[src/rtl/logic_sweep_unit.sv]
// rtl/logic_sweep_unit.sv - bitwise logic unit with one-stage output register and truth-table sweep generator
//
// Purpose:
//   Evaluates an 8-way bitwise opcode on two WIDTH-bit operands and presents
//   the result, together with the operands, from a single registered output
//   stage (latency 1, full throughput). Optionally, an internal generator
//   walks every combination of SWEEP_W-bit operands through the same datapath
//   so a complete truth table for one opcode can be collected downstream.
//
// Build option:
//   LOGIC_SWEEP_UNIT_SWEEP_EN - when defined, the sweep generator (IDLE/RUN/DONE
//   FSM) is built. When undefined, sweep_start/sweep_op are ignored,
//   sweep_busy/sweep_done/out_last stay 0 and only external operands flow.
//
// Ports:
//   clk, rst               - rising-edge clock, asynchronous active-high reset
//   in_valid/in_ready      - external operand handshake
//   in_a, in_b, in_op      - external operands and opcode
//   out_valid/out_ready    - result handshake
//   out_y, out_a, out_b    - result and the operands that produced it
//   out_last               - marks the final vector of a sweep
//   sweep_start, sweep_op  - start a sweep with the given opcode
//   sweep_busy, sweep_done - sweep in progress / one-cycle completion pulse
//
// Opcodes: 0 NAND, 1 AND, 2 OR, 3 NOT a, 4 NOR, 5 XOR, 6 XNOR, 7 pass a

module logic_sweep_unit #(
  parameter int WIDTH   = 8,
  parameter int SWEEP_W = 1
) (
  input  logic             clk,
  input  logic             rst,
  input  logic             in_valid,
  output logic             in_ready,
  input  logic [WIDTH-1:0] in_a,
  input  logic [WIDTH-1:0] in_b,
  input  logic [2:0]       in_op,
  output logic             out_valid,
  input  logic             out_ready,
  output logic [WIDTH-1:0] out_y,
  output logic [WIDTH-1:0] out_a,
  output logic [WIDTH-1:0] out_b,
  output logic             out_last,
  input  logic             sweep_start,
  input  logic [2:0]       sweep_op,
  output logic             sweep_busy,
  output logic             sweep_done
);

  function automatic logic [WIDTH-1:0] logic_op(input logic [2:0]       op,
                                                input logic [WIDTH-1:0] a,
                                                input logic [WIDTH-1:0] b);
    case (op)
      3'd0:    logic_op = ~(a & b);
      3'd1:    logic_op = a & b;
      3'd2:    logic_op = a | b;
      3'd3:    logic_op = ~a;
      3'd4:    logic_op = ~(a | b);
      3'd5:    logic_op = a ^ b;
      3'd6:    logic_op = ~(a ^ b);
      default: logic_op = a;
    endcase
  endfunction

  // Output stage registers
  logic             out_valid_q, out_valid_d;
  logic [WIDTH-1:0] out_y_q, out_y_d;
  logic [WIDTH-1:0] out_a_q, out_a_d;
  logic [WIDTH-1:0] out_b_q, out_b_d;
  logic             out_last_q, out_last_d;

  // The stage can take a new entry when it is empty or being drained this cycle
  logic stage_accept;
  assign stage_accept = !out_valid_q || out_ready;

  // Issue mux: whichever source (external port or sweep generator) feeds the stage
  logic             iss_valid;
  logic [WIDTH-1:0] iss_a;
  logic [WIDTH-1:0] iss_b;
  logic [2:0]       iss_op;
  logic             iss_last;

`ifdef LOGIC_SWEEP_UNIT_SWEEP_EN
  localparam int            CW      = 2 * SWEEP_W;
  localparam logic [CW-1:0] CNT_MAX = '1;

  typedef enum logic [1:0] {
    S_IDLE,
    S_RUN,
    S_DONE
  } state_t;

  state_t        state_q, state_d;
  logic [CW-1:0] cnt_q, cnt_d;
  logic [2:0]    op_q, op_d;

  always_ff @(posedge clk or posedge rst) begin
    if (rst) begin
      state_q <= S_IDLE;
      cnt_q   <= '0;
      op_q    <= 3'd0;
    end else begin
      state_q <= state_d;
      cnt_q   <= cnt_d;
      op_q    <= op_d;
    end
  end

  always_comb begin
    state_d    = state_q;
    cnt_d      = cnt_q;
    op_d       = op_q;
    in_ready   = 1'b0;
    sweep_busy = 1'b0;
    sweep_done = 1'b0;
    iss_valid  = 1'b0;
    iss_a      = in_a;
    iss_b      = in_b;
    iss_op     = in_op;
    iss_last   = 1'b0;
    case (state_q)
      S_IDLE: begin
        // A sweep request wins over an external operand in the same cycle
        in_ready = stage_accept && !sweep_start;
        if (sweep_start) begin
          state_d = S_RUN;
          op_d    = sweep_op;
          cnt_d   = '0;
        end else begin
          iss_valid = in_valid && stage_accept;
        end
      end
      S_RUN: begin
        sweep_busy = 1'b1;
        // Counter high half drives a, low half drives b
        iss_a      = WIDTH'(cnt_q[CW-1:SWEEP_W]);
        iss_b      = WIDTH'(cnt_q[SWEEP_W-1:0]);
        iss_op     = op_q;
        iss_last   = (cnt_q == CNT_MAX);
        // Under backpressure the counter simply waits, so no vector is skipped or repeated
        if (stage_accept) begin
          iss_valid = 1'b1;
          if (cnt_q == CNT_MAX) begin
            state_d = S_DONE;
          end else begin
            cnt_d = cnt_q + CW'(1);
          end
        end
      end
      S_DONE: begin
        sweep_done = 1'b1;
        state_d    = S_IDLE;
      end
      default: begin
        state_d = S_IDLE;
      end
    endcase
  end
`else
  logic unused_sweep;
  assign unused_sweep = ^{sweep_start, sweep_op};

  assign in_ready   = stage_accept;
  assign iss_valid  = in_valid && stage_accept;
  assign iss_a      = in_a;
  assign iss_b      = in_b;
  assign iss_op     = in_op;
  assign iss_last   = 1'b0;
  assign sweep_busy = 1'b0;
  assign sweep_done = 1'b0;
`endif

  always_comb begin
    out_valid_d = out_valid_q;
    out_y_d     = out_y_q;
    out_a_d     = out_a_q;
    out_b_d     = out_b_q;
    out_last_d  = out_last_q;
    // Payload only moves when the stage accepts, which keeps it stable under backpressure
    if (stage_accept) begin
      out_valid_d = iss_valid;
      if (iss_valid) begin
        out_y_d    = logic_op(iss_op, iss_a, iss_b);
        out_a_d    = iss_a;
        out_b_d    = iss_b;
        out_last_d = iss_last;
      end
    end
  end

  always_ff @(posedge clk or posedge rst) begin
    if (rst) begin
      out_valid_q <= 1'b0;
      out_y_q     <= '0;
      out_a_q     <= '0;
      out_b_q     <= '0;
      out_last_q  <= 1'b0;
    end else begin
      out_valid_q <= out_valid_d;
      out_y_q     <= out_y_d;
      out_a_q     <= out_a_d;
      out_b_q     <= out_b_d;
      out_last_q  <= out_last_d;
    end
  end

  assign out_valid = out_valid_q;
  assign out_y     = out_y_q;
  assign out_a     = out_a_q;
  assign out_b     = out_b_q;
  assign out_last  = out_last_q;

endmodule

[config.mk]
export PLATFORM = ihp-sg13g2
export DESIGN_NAME = logic_sweep_unit
export DESIGN_NICKNAME = d
export VERILOG_FILES = /design/src/rtl/logic_sweep_unit.sv
export SDC_FILE = /design/constraint.sdc
export NUM_CORES = 1
export LEC_CHECK = 0
export CORE_MARGIN = 18
export CORE_UTILIZATION = 40
export DETAILED_ROUTE_END_ITERATION = 16
export DONT_BUFFER_PORTS = 1
export GPL_ROUTABILITY_DRIVEN = 0
export PLACE_DENSITY_LB_ADDON = 0.3
export SLEW_MARGIN = 0
export SYNTH_ARGS = -nofsm -noshare
export SYNTH_HDL_FRONTEND = slang
export SYNTH_SLANG_ARGS = --single-unit
[constraint.sdc]
create_clock -name clk -period 1.95 [get_ports clk]
set_clock_uncertainty 0.05 [all_clocks]
set_input_delay 0.585 -clock clk [delete_from_list [all_inputs] [get_ports clk]]
set_output_delay 0.585 -clock clk [all_outputs]
set_load 0.1 [all_outputs]
==> impl_metrics.env, run 1 <==
export IMPL_path_class="in -> out"
export IMPL_core_rowCount=22
export IMPL_period_share=0.785
export IMPL_io_pins=56
export IMPL_wirelength_mm=5.53
export IMPL_ys_ff_latch=25
export IMPL_fmax_mhz=653
export IMPL_nets=231
export IMPL_power_density_mw_per_mm2=483
export IMPL_grt_overflow_total=0
export IMPL_fin_ws_ps=419
export IMPL_ctsLongestPathBuffers=2
export IMPL_num_antenna_cells=0
export IMPL_p_switching_mw=0.491
export IMPL_slew_violations=0
export IMPL_dr_wl_metal4_um=87
export IMPL_synth_top_cell_by_area="dfrbpq_1"
export IMPL_clk_latency_ps=190
export IMPL_grt_max_degree=33
export IMPL_cts_resized=0
export IMPL_hold_class="in -> reg"
export IMPL_metal2_length_mm=2.85
export IMPL_reg2reg_from="out_valid"
export IMPL_end_kind="output pin"
export IMPL_core_mm2=0.00715
export IMPL_run_status="finished clean"
export IMPL_drive_above_1_share=0.0780
export IMPL_cp_max_fo=2
export IMPL_wire_per_inst_um=27.0
export IMPL_crit_slowest_cell="buf_2"
export IMPL_drt_iter0_drc=78
export IMPL_ant_nets=0
export IMPL_cap_violations=0
export IMPL_setup_violations=0
export IMPL_die_w_um=122
export IMPL_postCtsSetupBuffers=0
export IMPL_syn_area_mm2=0.00299
export IMPL_final_cell_mix="o21ai_1, nand2_1, dfrbpq_1, inv_1, a21oi_1"
export IMPL_netlist_instances=196
export IMPL_pre_cts_ws_ps=417
export IMPL_min_period_ps=1530
export IMPL_seq_power_share=0.741
export IMPL_hold_start="in_valid"
export IMPL_synth_top_area_share=0.409
export IMPL_cp_arrival_ps=900
export IMPL_dieArea_mm2=0.0150
export IMPL_drv_fanout=0
export IMPL_antenna_found_initial=0
export IMPL_cts_buffers=5
export IMPL_path_clk_slew_ps=40
export IMPL_yosys_top_cells_area="dfrbpq_1, o21ai_1, mux2_1, nand2_1, a221oi_1"
export IMPL_grt_first_pass_wirelength_mm=8.52
export IMPL_grt_pass1_vias=1320
export IMPL_worst_pin_slew_ps=447
export IMPL_layout_commonest_cell="o21ai_1"
export IMPL_port_buffers=0
export IMPL_tap_cells=0
export IMPL_comb_power_share=0.108
export IMPL_area_delta_synth_final_pct=-0.728
export IMPL_hold_ws_ps=438
export IMPL_cts_htree_levels=2
export IMPL_cts_sinks=25
export IMPL_wl_metal3_mm=2.59
export IMPL_ir_worst_vdd_v=0.00156
export IMPL_yosys_warnings=1
export IMPL_cts_hold_buf=0
export IMPL_synth_top_flop_cell="dfrbpq_1"
export IMPL_cpPeakStageDelay_ps=220
export IMPL_start_util=0.419
export IMPL_crit_path_start_kind="input pin"
export IMPL_ys_seq_area_frac=0.409
export IMPL_worstPathCellList="nand2b_1 > buf_2"
export IMPL_p_leak_nw=274
export IMPL_startpoint="out_ready"
export IMPL_grt_total_usage=0.0512
export IMPL_drc_errors=0
export IMPL_rsz0062_at_grt="no"
export IMPL_vias=1321
export IMPL_avgSynthCellArea_um2=15.3
export IMPL_p_sw_frac=0.342
export IMPL_critPathRequiredTime_ps=1310
export IMPL_cts_tree="built"
export IMPL_die_y_um=122
export IMPL_crit_family="buffers and inverters"
export IMPL_tns_ps=0
export IMPL_drtPass1Iterations=5
export IMPL_ctsRootBufferMaster="buf_4"
export IMPL_crit_buf_inv=1
export IMPL_hpwl_mm=4.35
export IMPL_slew_headroom=0.822
export IMPL_via_per_inst=6.44
export IMPL_final_hold_violation_count=0
export IMPL_synth_cell_types=30
export IMPL_r2r_slack_ps=1020
export IMPL_power_frac_clock=0.151
export IMPL_intPower_mw=0.944
==> Yosys cell counts (4+ instances only) <==
master    number
nor2_1         9
mux2_1        11
inv_1         15
a21oi_1       12
a22oi_1        4
and2_1         4
nand2_1       25
buf_8          4
a221oi_1      11
nor2b_1        9
dfrbpq_1      25
o21ai_1       32
==> state kept, by name, indices dropped and copies added, names as in the netlist <==
signal / flops
out_y: 8
out_b: 8
out_valid: 1
out_a: 8
==> per-layer routing <==
| layer | GRT usage | part of all wire | vias to the layer above |
|---|---|---|---|
| Metal1 | - | - | 709 |
| Metal2 | 0.126 | 0.52 | 590 |
| Metal3 | 0.0839 | 0.47 | 22 |
| Metal4 | 0 | 0.016 | 0 |
| Metal5 | 0 | 0 | - |
==> stage by stage <==
step            util  instances  power (mW)  area, µm²
2_1_floorplan      -        198        1.22       3010
3_3_place_gp   0.403        197        1.23       2880
3_5_place_dp   0.403        197        1.23       2880
4_1_cts        0.416        205        1.45       2970
5_1_grt        0.416        205        1.49       2970
6_report       0.416        205        1.44       2970
==> worst paths after layout <==
path / end / cells after the start
worst min-delay path: out_valid / 1
worst max register to register: out_y[5] / 5
worst min register to register: out_y[6] / 3
max in group asynchronous: out_y[2] / 2
min in group asynchronous: out_y[1] / 1
worst max-delay path: in_ready / 2
==> power by group through the flow <==
stage | Combinational, mW | Clock [mW] | Sequential, mW
2_1_floorplan | 0.150 | 0 | 1.07
3_3_place_gp | 0.153 | 0 | 1.08
3_5_place_dp | 0.155 | 0 | 1.08
4_1_cts | 0.155 | 0.225 | 1.07
5_1_grt | 0.171 | 0.243 | 1.07
6_report | 0.155 | 0.217 | 1.06
==> kinds of logic (layout without fill, tap and decap cells) <==
| group | count (synthesis) | after routing | share of synthesized area |
|---|---|---|---|
| xor+xnor | 4 | 4 | 0.0194 |
| simple gates | 63 | 63 | 0.181 |
| buf+inv | 30 | 37 | 0.107 |
| other cells | 1 | 3 | 0.00243 |
| compound gates | 62 | 62 | 0.214 |
| flops | 25 | 25 | 0.409 |
| mux | 11 | 11 | 0.0667 |
==> layout make-up <==
type                       instances  area, µm²
fill                             445       4170
clock inverter                     3       16.3
timing repair buffer              13        107
sequential                        25       1220
inverter                          16       88.9
multi-input combinational        140       1440
clock buffer                       5       72.6
tie                                3       21.8
No activity file was read; power rests on OpenSTA's default activity.
==> run 2, diff against run 1 <==
==> constraint.sdc (replaced) <==
create_clock -name clk -period 1.27 [get_ports clk]
set_clock_uncertainty 0.05 [all_clocks]
set_input_delay 0.381 -clock clk [delete_from_list [all_inputs] [get_ports clk]]
set_output_delay 0.381 -clock clk [all_outputs]
set_load 0.1 [all_outputs]
==> impl_metrics.env, run 2 (synthesis gave the netlist of run 1 again) <==
export IMPL_final_hold_violation_count=0
export IMPL_drive_above_1_share=0.223
export IMPL_vias=1386
export IMPL_dp_cells=221
export IMPL_area_delta_synth_final_pct=10.1
export IMPL_grt_overflow_total=0
export IMPL_crit_buf_inv=1
export IMPL_worst_pin_slew_ps=238
export IMPL_cap_violations=0
export IMPL_drt_iter0_drc=96
export IMPL_cts_resized=0
export IMPL_path_class="in -> out"
export IMPL_start_util=0.419
export IMPL_drc_errors=0
export IMPL_hpwl_mm=4.53
export IMPL_cts_hold_buf=0
export IMPL_crit_path_start_kind="input pin"
export IMPL_nets=255
export IMPL_crit_family="buffers and inverters"
export IMPL_antenna_found_initial=0
export IMPL_cp_max_fo=2
export IMPL_core_rowCount=22
export IMPL_ctsRootBufferMaster="buf_4"
export IMPL_p_switching_mw=0.776
export IMPL_r2r_cells=5
export IMPL_cts_buffers=5
export IMPL_cp_arrival_ps=690
export IMPL_r2r_end="out_y[1]"
export IMPL_setup_violations=0
export IMPL_drv_fanout=0
export IMPL_grt_first_pass_wirelength_mm=9.14
export IMPL_intPower_mw=1.53
export IMPL_cp_num_cells=2
export IMPL_die_y_um=122
export IMPL_hold_class="in -> reg"
export IMPL_postCtsSetupBuffers=0
export IMPL_path_clk_slew_ps=50
export IMPL_cts_sinks=25
export IMPL_cts_tree="built"
export IMPL_grt_total_usage=0.0540
export IMPL_port_buffers=0
export IMPL_via_per_inst=6.05
export IMPL_tap_cells=0
export IMPL_clk_latency_ps=200
export IMPL_hold_start="in_valid"
export IMPL_grt_pass1_vias=1422
export IMPL_ant_nets=0
export IMPL_cpPeakStageDelay_ps=210
export IMPL_final_util=0.461
export IMPL_p_sw_frac=0.337
export IMPL_reg2reg_from="out_valid"
export IMPL_final_cell_mix="o21ai_1, buf_2, dfrbpq_1, nand2_1, inv_1"
export IMPL_power_density_mw_per_mm2=699
export IMPL_fmax_mhz=889
export IMPL_core_mm2=0.00715
export IMPL_p_leak_nw=257
export IMPL_layout_commonest_cell="o21ai_1"
export IMPL_ctsLongestPathBuffers=2
export IMPL_die_w_um=122
export IMPL_cts_htree_levels=2
export IMPL_holdPathEnd="out_valid"
export IMPL_period_share=0.886
export IMPL_io_pins=56
export IMPL_r2r_slack_ps=380
export IMPL_wirelength_mm=5.74
export IMPL_hold_ws_ps=224
export IMPL_num_antenna_cells=0
export IMPL_seq_power_share=0.526
export IMPL_critPathRequiredTime_ps=840
export IMPL_min_period_ps=1120
export IMPL_crit_slowest_cell="buf_2"
export IMPL_drtPass1Iterations=4
export IMPL_run_status="finished clean"
export IMPL_fin_cells=229
export IMPL_ir_worst_vdd_v=0.00387
export IMPL_slew_violations=0
export IMPL_dieArea_mm2=0.0150
export IMPL_rsz0062_at_grt="no"
export IMPL_whs_path_depth=1
export IMPL_end_kind="output pin"
export IMPL_wire_per_inst_um=25.1
export IMPL_power_frac_clock=0.145
export IMPL_comb_power_share=0.329
export IMPL_worstPathCellList="nand2b_1 > buf_2"
export IMPL_slew_headroom=0.905
export IMPL_grt_max_degree=33
[run 2: changes by cell type in the layout (fill, tap and decap cells not counted)]
cell / change
buf_2: +24
buf_1: -6
buf_8: +5
nand2_1: -4
nand2_2: +4
buf_4: +1
dfrbpq_1: -1
dfrbpq_2: +1
[run 2: power by group through the flow]
stage | sequential [mW] | combinational, mW | clock, mW
after floorplan | 1.64 | 0.242 | 0
after global placement | 1.22 | 0.759 | 0
after detailed placement | 1.22 | 0.764 | 0
after CTS | 1.21 | 0.765 | 0.343
after global routing | 1.22 | 0.800 | 0.374
final | 1.21 | 0.757 | 0.335
[run 2: layout make-up]
class / count / area (µm²)
clock buffers: 5 / 72.6
clock inverters: 3 / 16.3
fillers: 441 / 3850
inverters: 16 / 88.9
multi-input cells: 140 / 1450
flip-flops and latches: 25 / 1230
tie cells: 3 / 21.8
repair buffers: 37 / 414
[run 2: worst max path at each step]
stage / from / to / slack, ps
after floorplan: out_valid / out_a[1] / -260
after global placement: out_ready / out_y[1] / 140
after detailed placement: in_op[1] / out_y[1] / 140
after CTS: out_ready / in_ready / 140
after global routing: out_valid / in_ready / 120
final: out_ready / in_ready / 150
[run 2: through the flow]
step	total power, mW	setup WS, ps	setup TNS [ps]	cell area (µm²)
2_1_floorplan	1.88	-260	-5710	3060
3_3_place_gp	1.98	136	0	3200
3_5_place_dp	1.99	137	0	3200
4_1_cts	2.32	144	0	3290
5_1_grt	2.39	116	0	3290
6_report	2.30	145	0	3290
[run 2: layer usage]
layer | wire, µm | global-route usage
Metal2 | 3120 | 0.137
Metal3 | 2590 | 0.0858
Metal4 | 29 | 0
Metal5 | 0 | 0
[run 2: worst register-to-register path, stage by stage (launching register included)]
cell and delay [ps]:
dfrbpq_2 190, nand2b_1 60, nand2_2 110, buf_4 130, nor4_1 180, a21oi_1 60
==> run 3, diff against run 2 <==
--- a/config.mk
+++ b/config.mk
@@ -7,6 +7,7 @@
 export LEC_CHECK = 0
 export CORE_MARGIN = 18
 export CORE_UTILIZATION = 40
+export CTS_BUF_LIST = sg13g2_buf_8
 export DETAILED_ROUTE_END_ITERATION = 16
 export DONT_BUFFER_PORTS = 1
 export GPL_ROUTABILITY_DRIVEN = 0
==> constraint.sdc (replaced) <==
create_clock -name clk -period 1.1 [get_ports clk]
set_clock_uncertainty 0.05 [all_clocks]
set_input_delay 0.33 -clock clk [delete_from_list [all_inputs] [get_ports clk]]
set_output_delay 0.33 -clock clk [all_outputs]
set_load 0.1 [all_outputs]
==> impl_metrics.env, run 3 (synthesis gave the netlist of run 1 again) <==
export IMPL_crit_buf_inv=1
export IMPL_wirelength_mm=5.74
export IMPL_ant_nets=0
export IMPL_setup_violations=0
export IMPL_final_cell_mix="o21ai_1, buf_2, dfrbpq_1, nand2_1, inv_1"
export IMPL_clk_latency_ps=140
export IMPL_path_clk_slew_ps=30
export IMPL_cts_tree="built"
export IMPL_grt_max_degree=33
export IMPL_num_fill_cells=453
export IMPL_die_w_um=122
export IMPL_rsz0062_at_grt="no"
export IMPL_cts_resized=0
export IMPL_hold_class="reg -> reg"
export IMPL_io_pins=56
export IMPL_grt_pass1_vias=1374
export IMPL_vias=1391
export IMPL_final_area_mm2=0.00334
export IMPL_fmax_mhz=978
export IMPL_ir_worst_vdd_v=0.00658
export IMPL_drt_iter0_drc=138
export IMPL_slew_violations=0
export IMPL_core_mm2=0.00715
export IMPL_critPathRequiredTime_ps=720
export IMPL_crit_slowest_cell="buf_2"
export IMPL_antenna_found_initial=0
export IMPL_postCtsSetupBuffers=0
export IMPL_drc_errors=0
export IMPL_multi_input_area_mm2=0.00145
export IMPL_cts_htree_levels=2
export IMPL_area_delta_synth_final_pct=11.8
export IMPL_p_leak_nw=252
export IMPL_final_hold_violation_count=0
export IMPL_wire_per_inst_um=24.7
export IMPL_nets=258
export IMPL_ctsRootBufferMaster="buf_8"
export IMPL_dp_cells=224
export IMPL_ctsLongestPathBuffers=2
export IMPL_die_y_um=122
export IMPL_drive_above_1_share=0.216
export IMPL_pre_cts_ws_ps=42.9
export IMPL_start_util=0.419
export IMPL_drtPass1Iterations=4
export IMPL_cts_sinks=25
export IMPL_period_share=0.930
export IMPL_core_rowCount=22
export IMPL_fin_cells=232
export IMPL_min_period_ps=1020
export IMPL_end_kind="output pin"
export IMPL_fin_ws_ps=77.2
export IMPL_path_class="in -> out"
export IMPL_slew_headroom=0.905
export IMPL_crit_family="buffers and inverters"
export IMPL_via_per_inst=6.00
export IMPL_final_util=0.468
export IMPL_port_buffers=0
export IMPL_worstPathCellList="nand2b_1 > buf_2"
export IMPL_hold_ws_ps=228
export IMPL_tap_cells=0
export IMPL_grt_first_pass_wirelength_mm=9.03
export IMPL_dieArea_mm2=0.0150
export IMPL_cts_hold_buf=0
export IMPL_cts_buffers=5
export IMPL_worst_pin_slew_ps=238
export IMPL_drv_fanout=0
export IMPL_power_density_mw_per_mm2=853
export IMPL_grt_overflow_total=0
export IMPL_regArea_mm2=0.00123
export IMPL_run_status="finished clean"
export IMPL_cp_arrival_ps=640
export IMPL_hpwl_mm=4.59
export IMPL_cpPeakStageDelay_ps=220
export IMPL_num_antenna_cells=0
export IMPL_grt_total_usage=0.0539
export IMPL_layout_commonest_cell="o21ai_1"
export IMPL_crit_path_start_kind="input pin"
export IMPL_cp_max_fo=2
export IMPL_cap_violations=0
export IMPL_place_area_mm2=0.00321
run 3: cell types whose count changed in the layout (fill, tap and decap cells not counted):
cell and change:
buf_1 +4, buf_4 -5, buf_8 +4
run 3: final timing paths:
kind	start	endpoint	slack, ps	cells after the start
min reg2reg	out_a[2]	out_a[2]	230	2
max reg2reg	out_valid	out_a[3]	240	6
min	out_a[2]	out_a[2]	230	2
max in group asynchronous	rst	out_a[5]	260	3
max	out_ready	in_ready	80	2
min in group asynchronous	rst	out_a[2]	330	1
run 3: metal layers:
layer / track usage / wire length, µm / vias to the layer above
Metal3: 0.0885 / 2570 / 26
Metal4: 0 / 83 / 0
Metal5: 0 / 0 / -
Metal1: - / - / 764
Metal2: 0.133 / 3080 / 601
run 3: power breakdown:
part | switching (mW) | total, mW | internal, mW
combinational | 0.664 | 0.875 | 0.211
sequential | 0.0242 | 1.40 | 1.38
clock | 0.231 | 0.575 | 0.344
run 3: metrics by stage:
stage                     power, mW  TNS, ps
final                          2.85        0
after global placement         2.29        0
after global routing           2.95        0
after CTS                      2.88        0
after floorplan                2.17    -9990
after detailed placement       2.30        0
run 3: final cells by class:
cell class,count,area share
Clock buffer,5,0.0353
Clock inverter,3,0.00488
Inverter,16,0.0266
Multi-Input combinational cell,140,0.435
Sequential cell,25,0.367
Tie cell,3,0.00651
Timing Repair Buffer,40,0.125
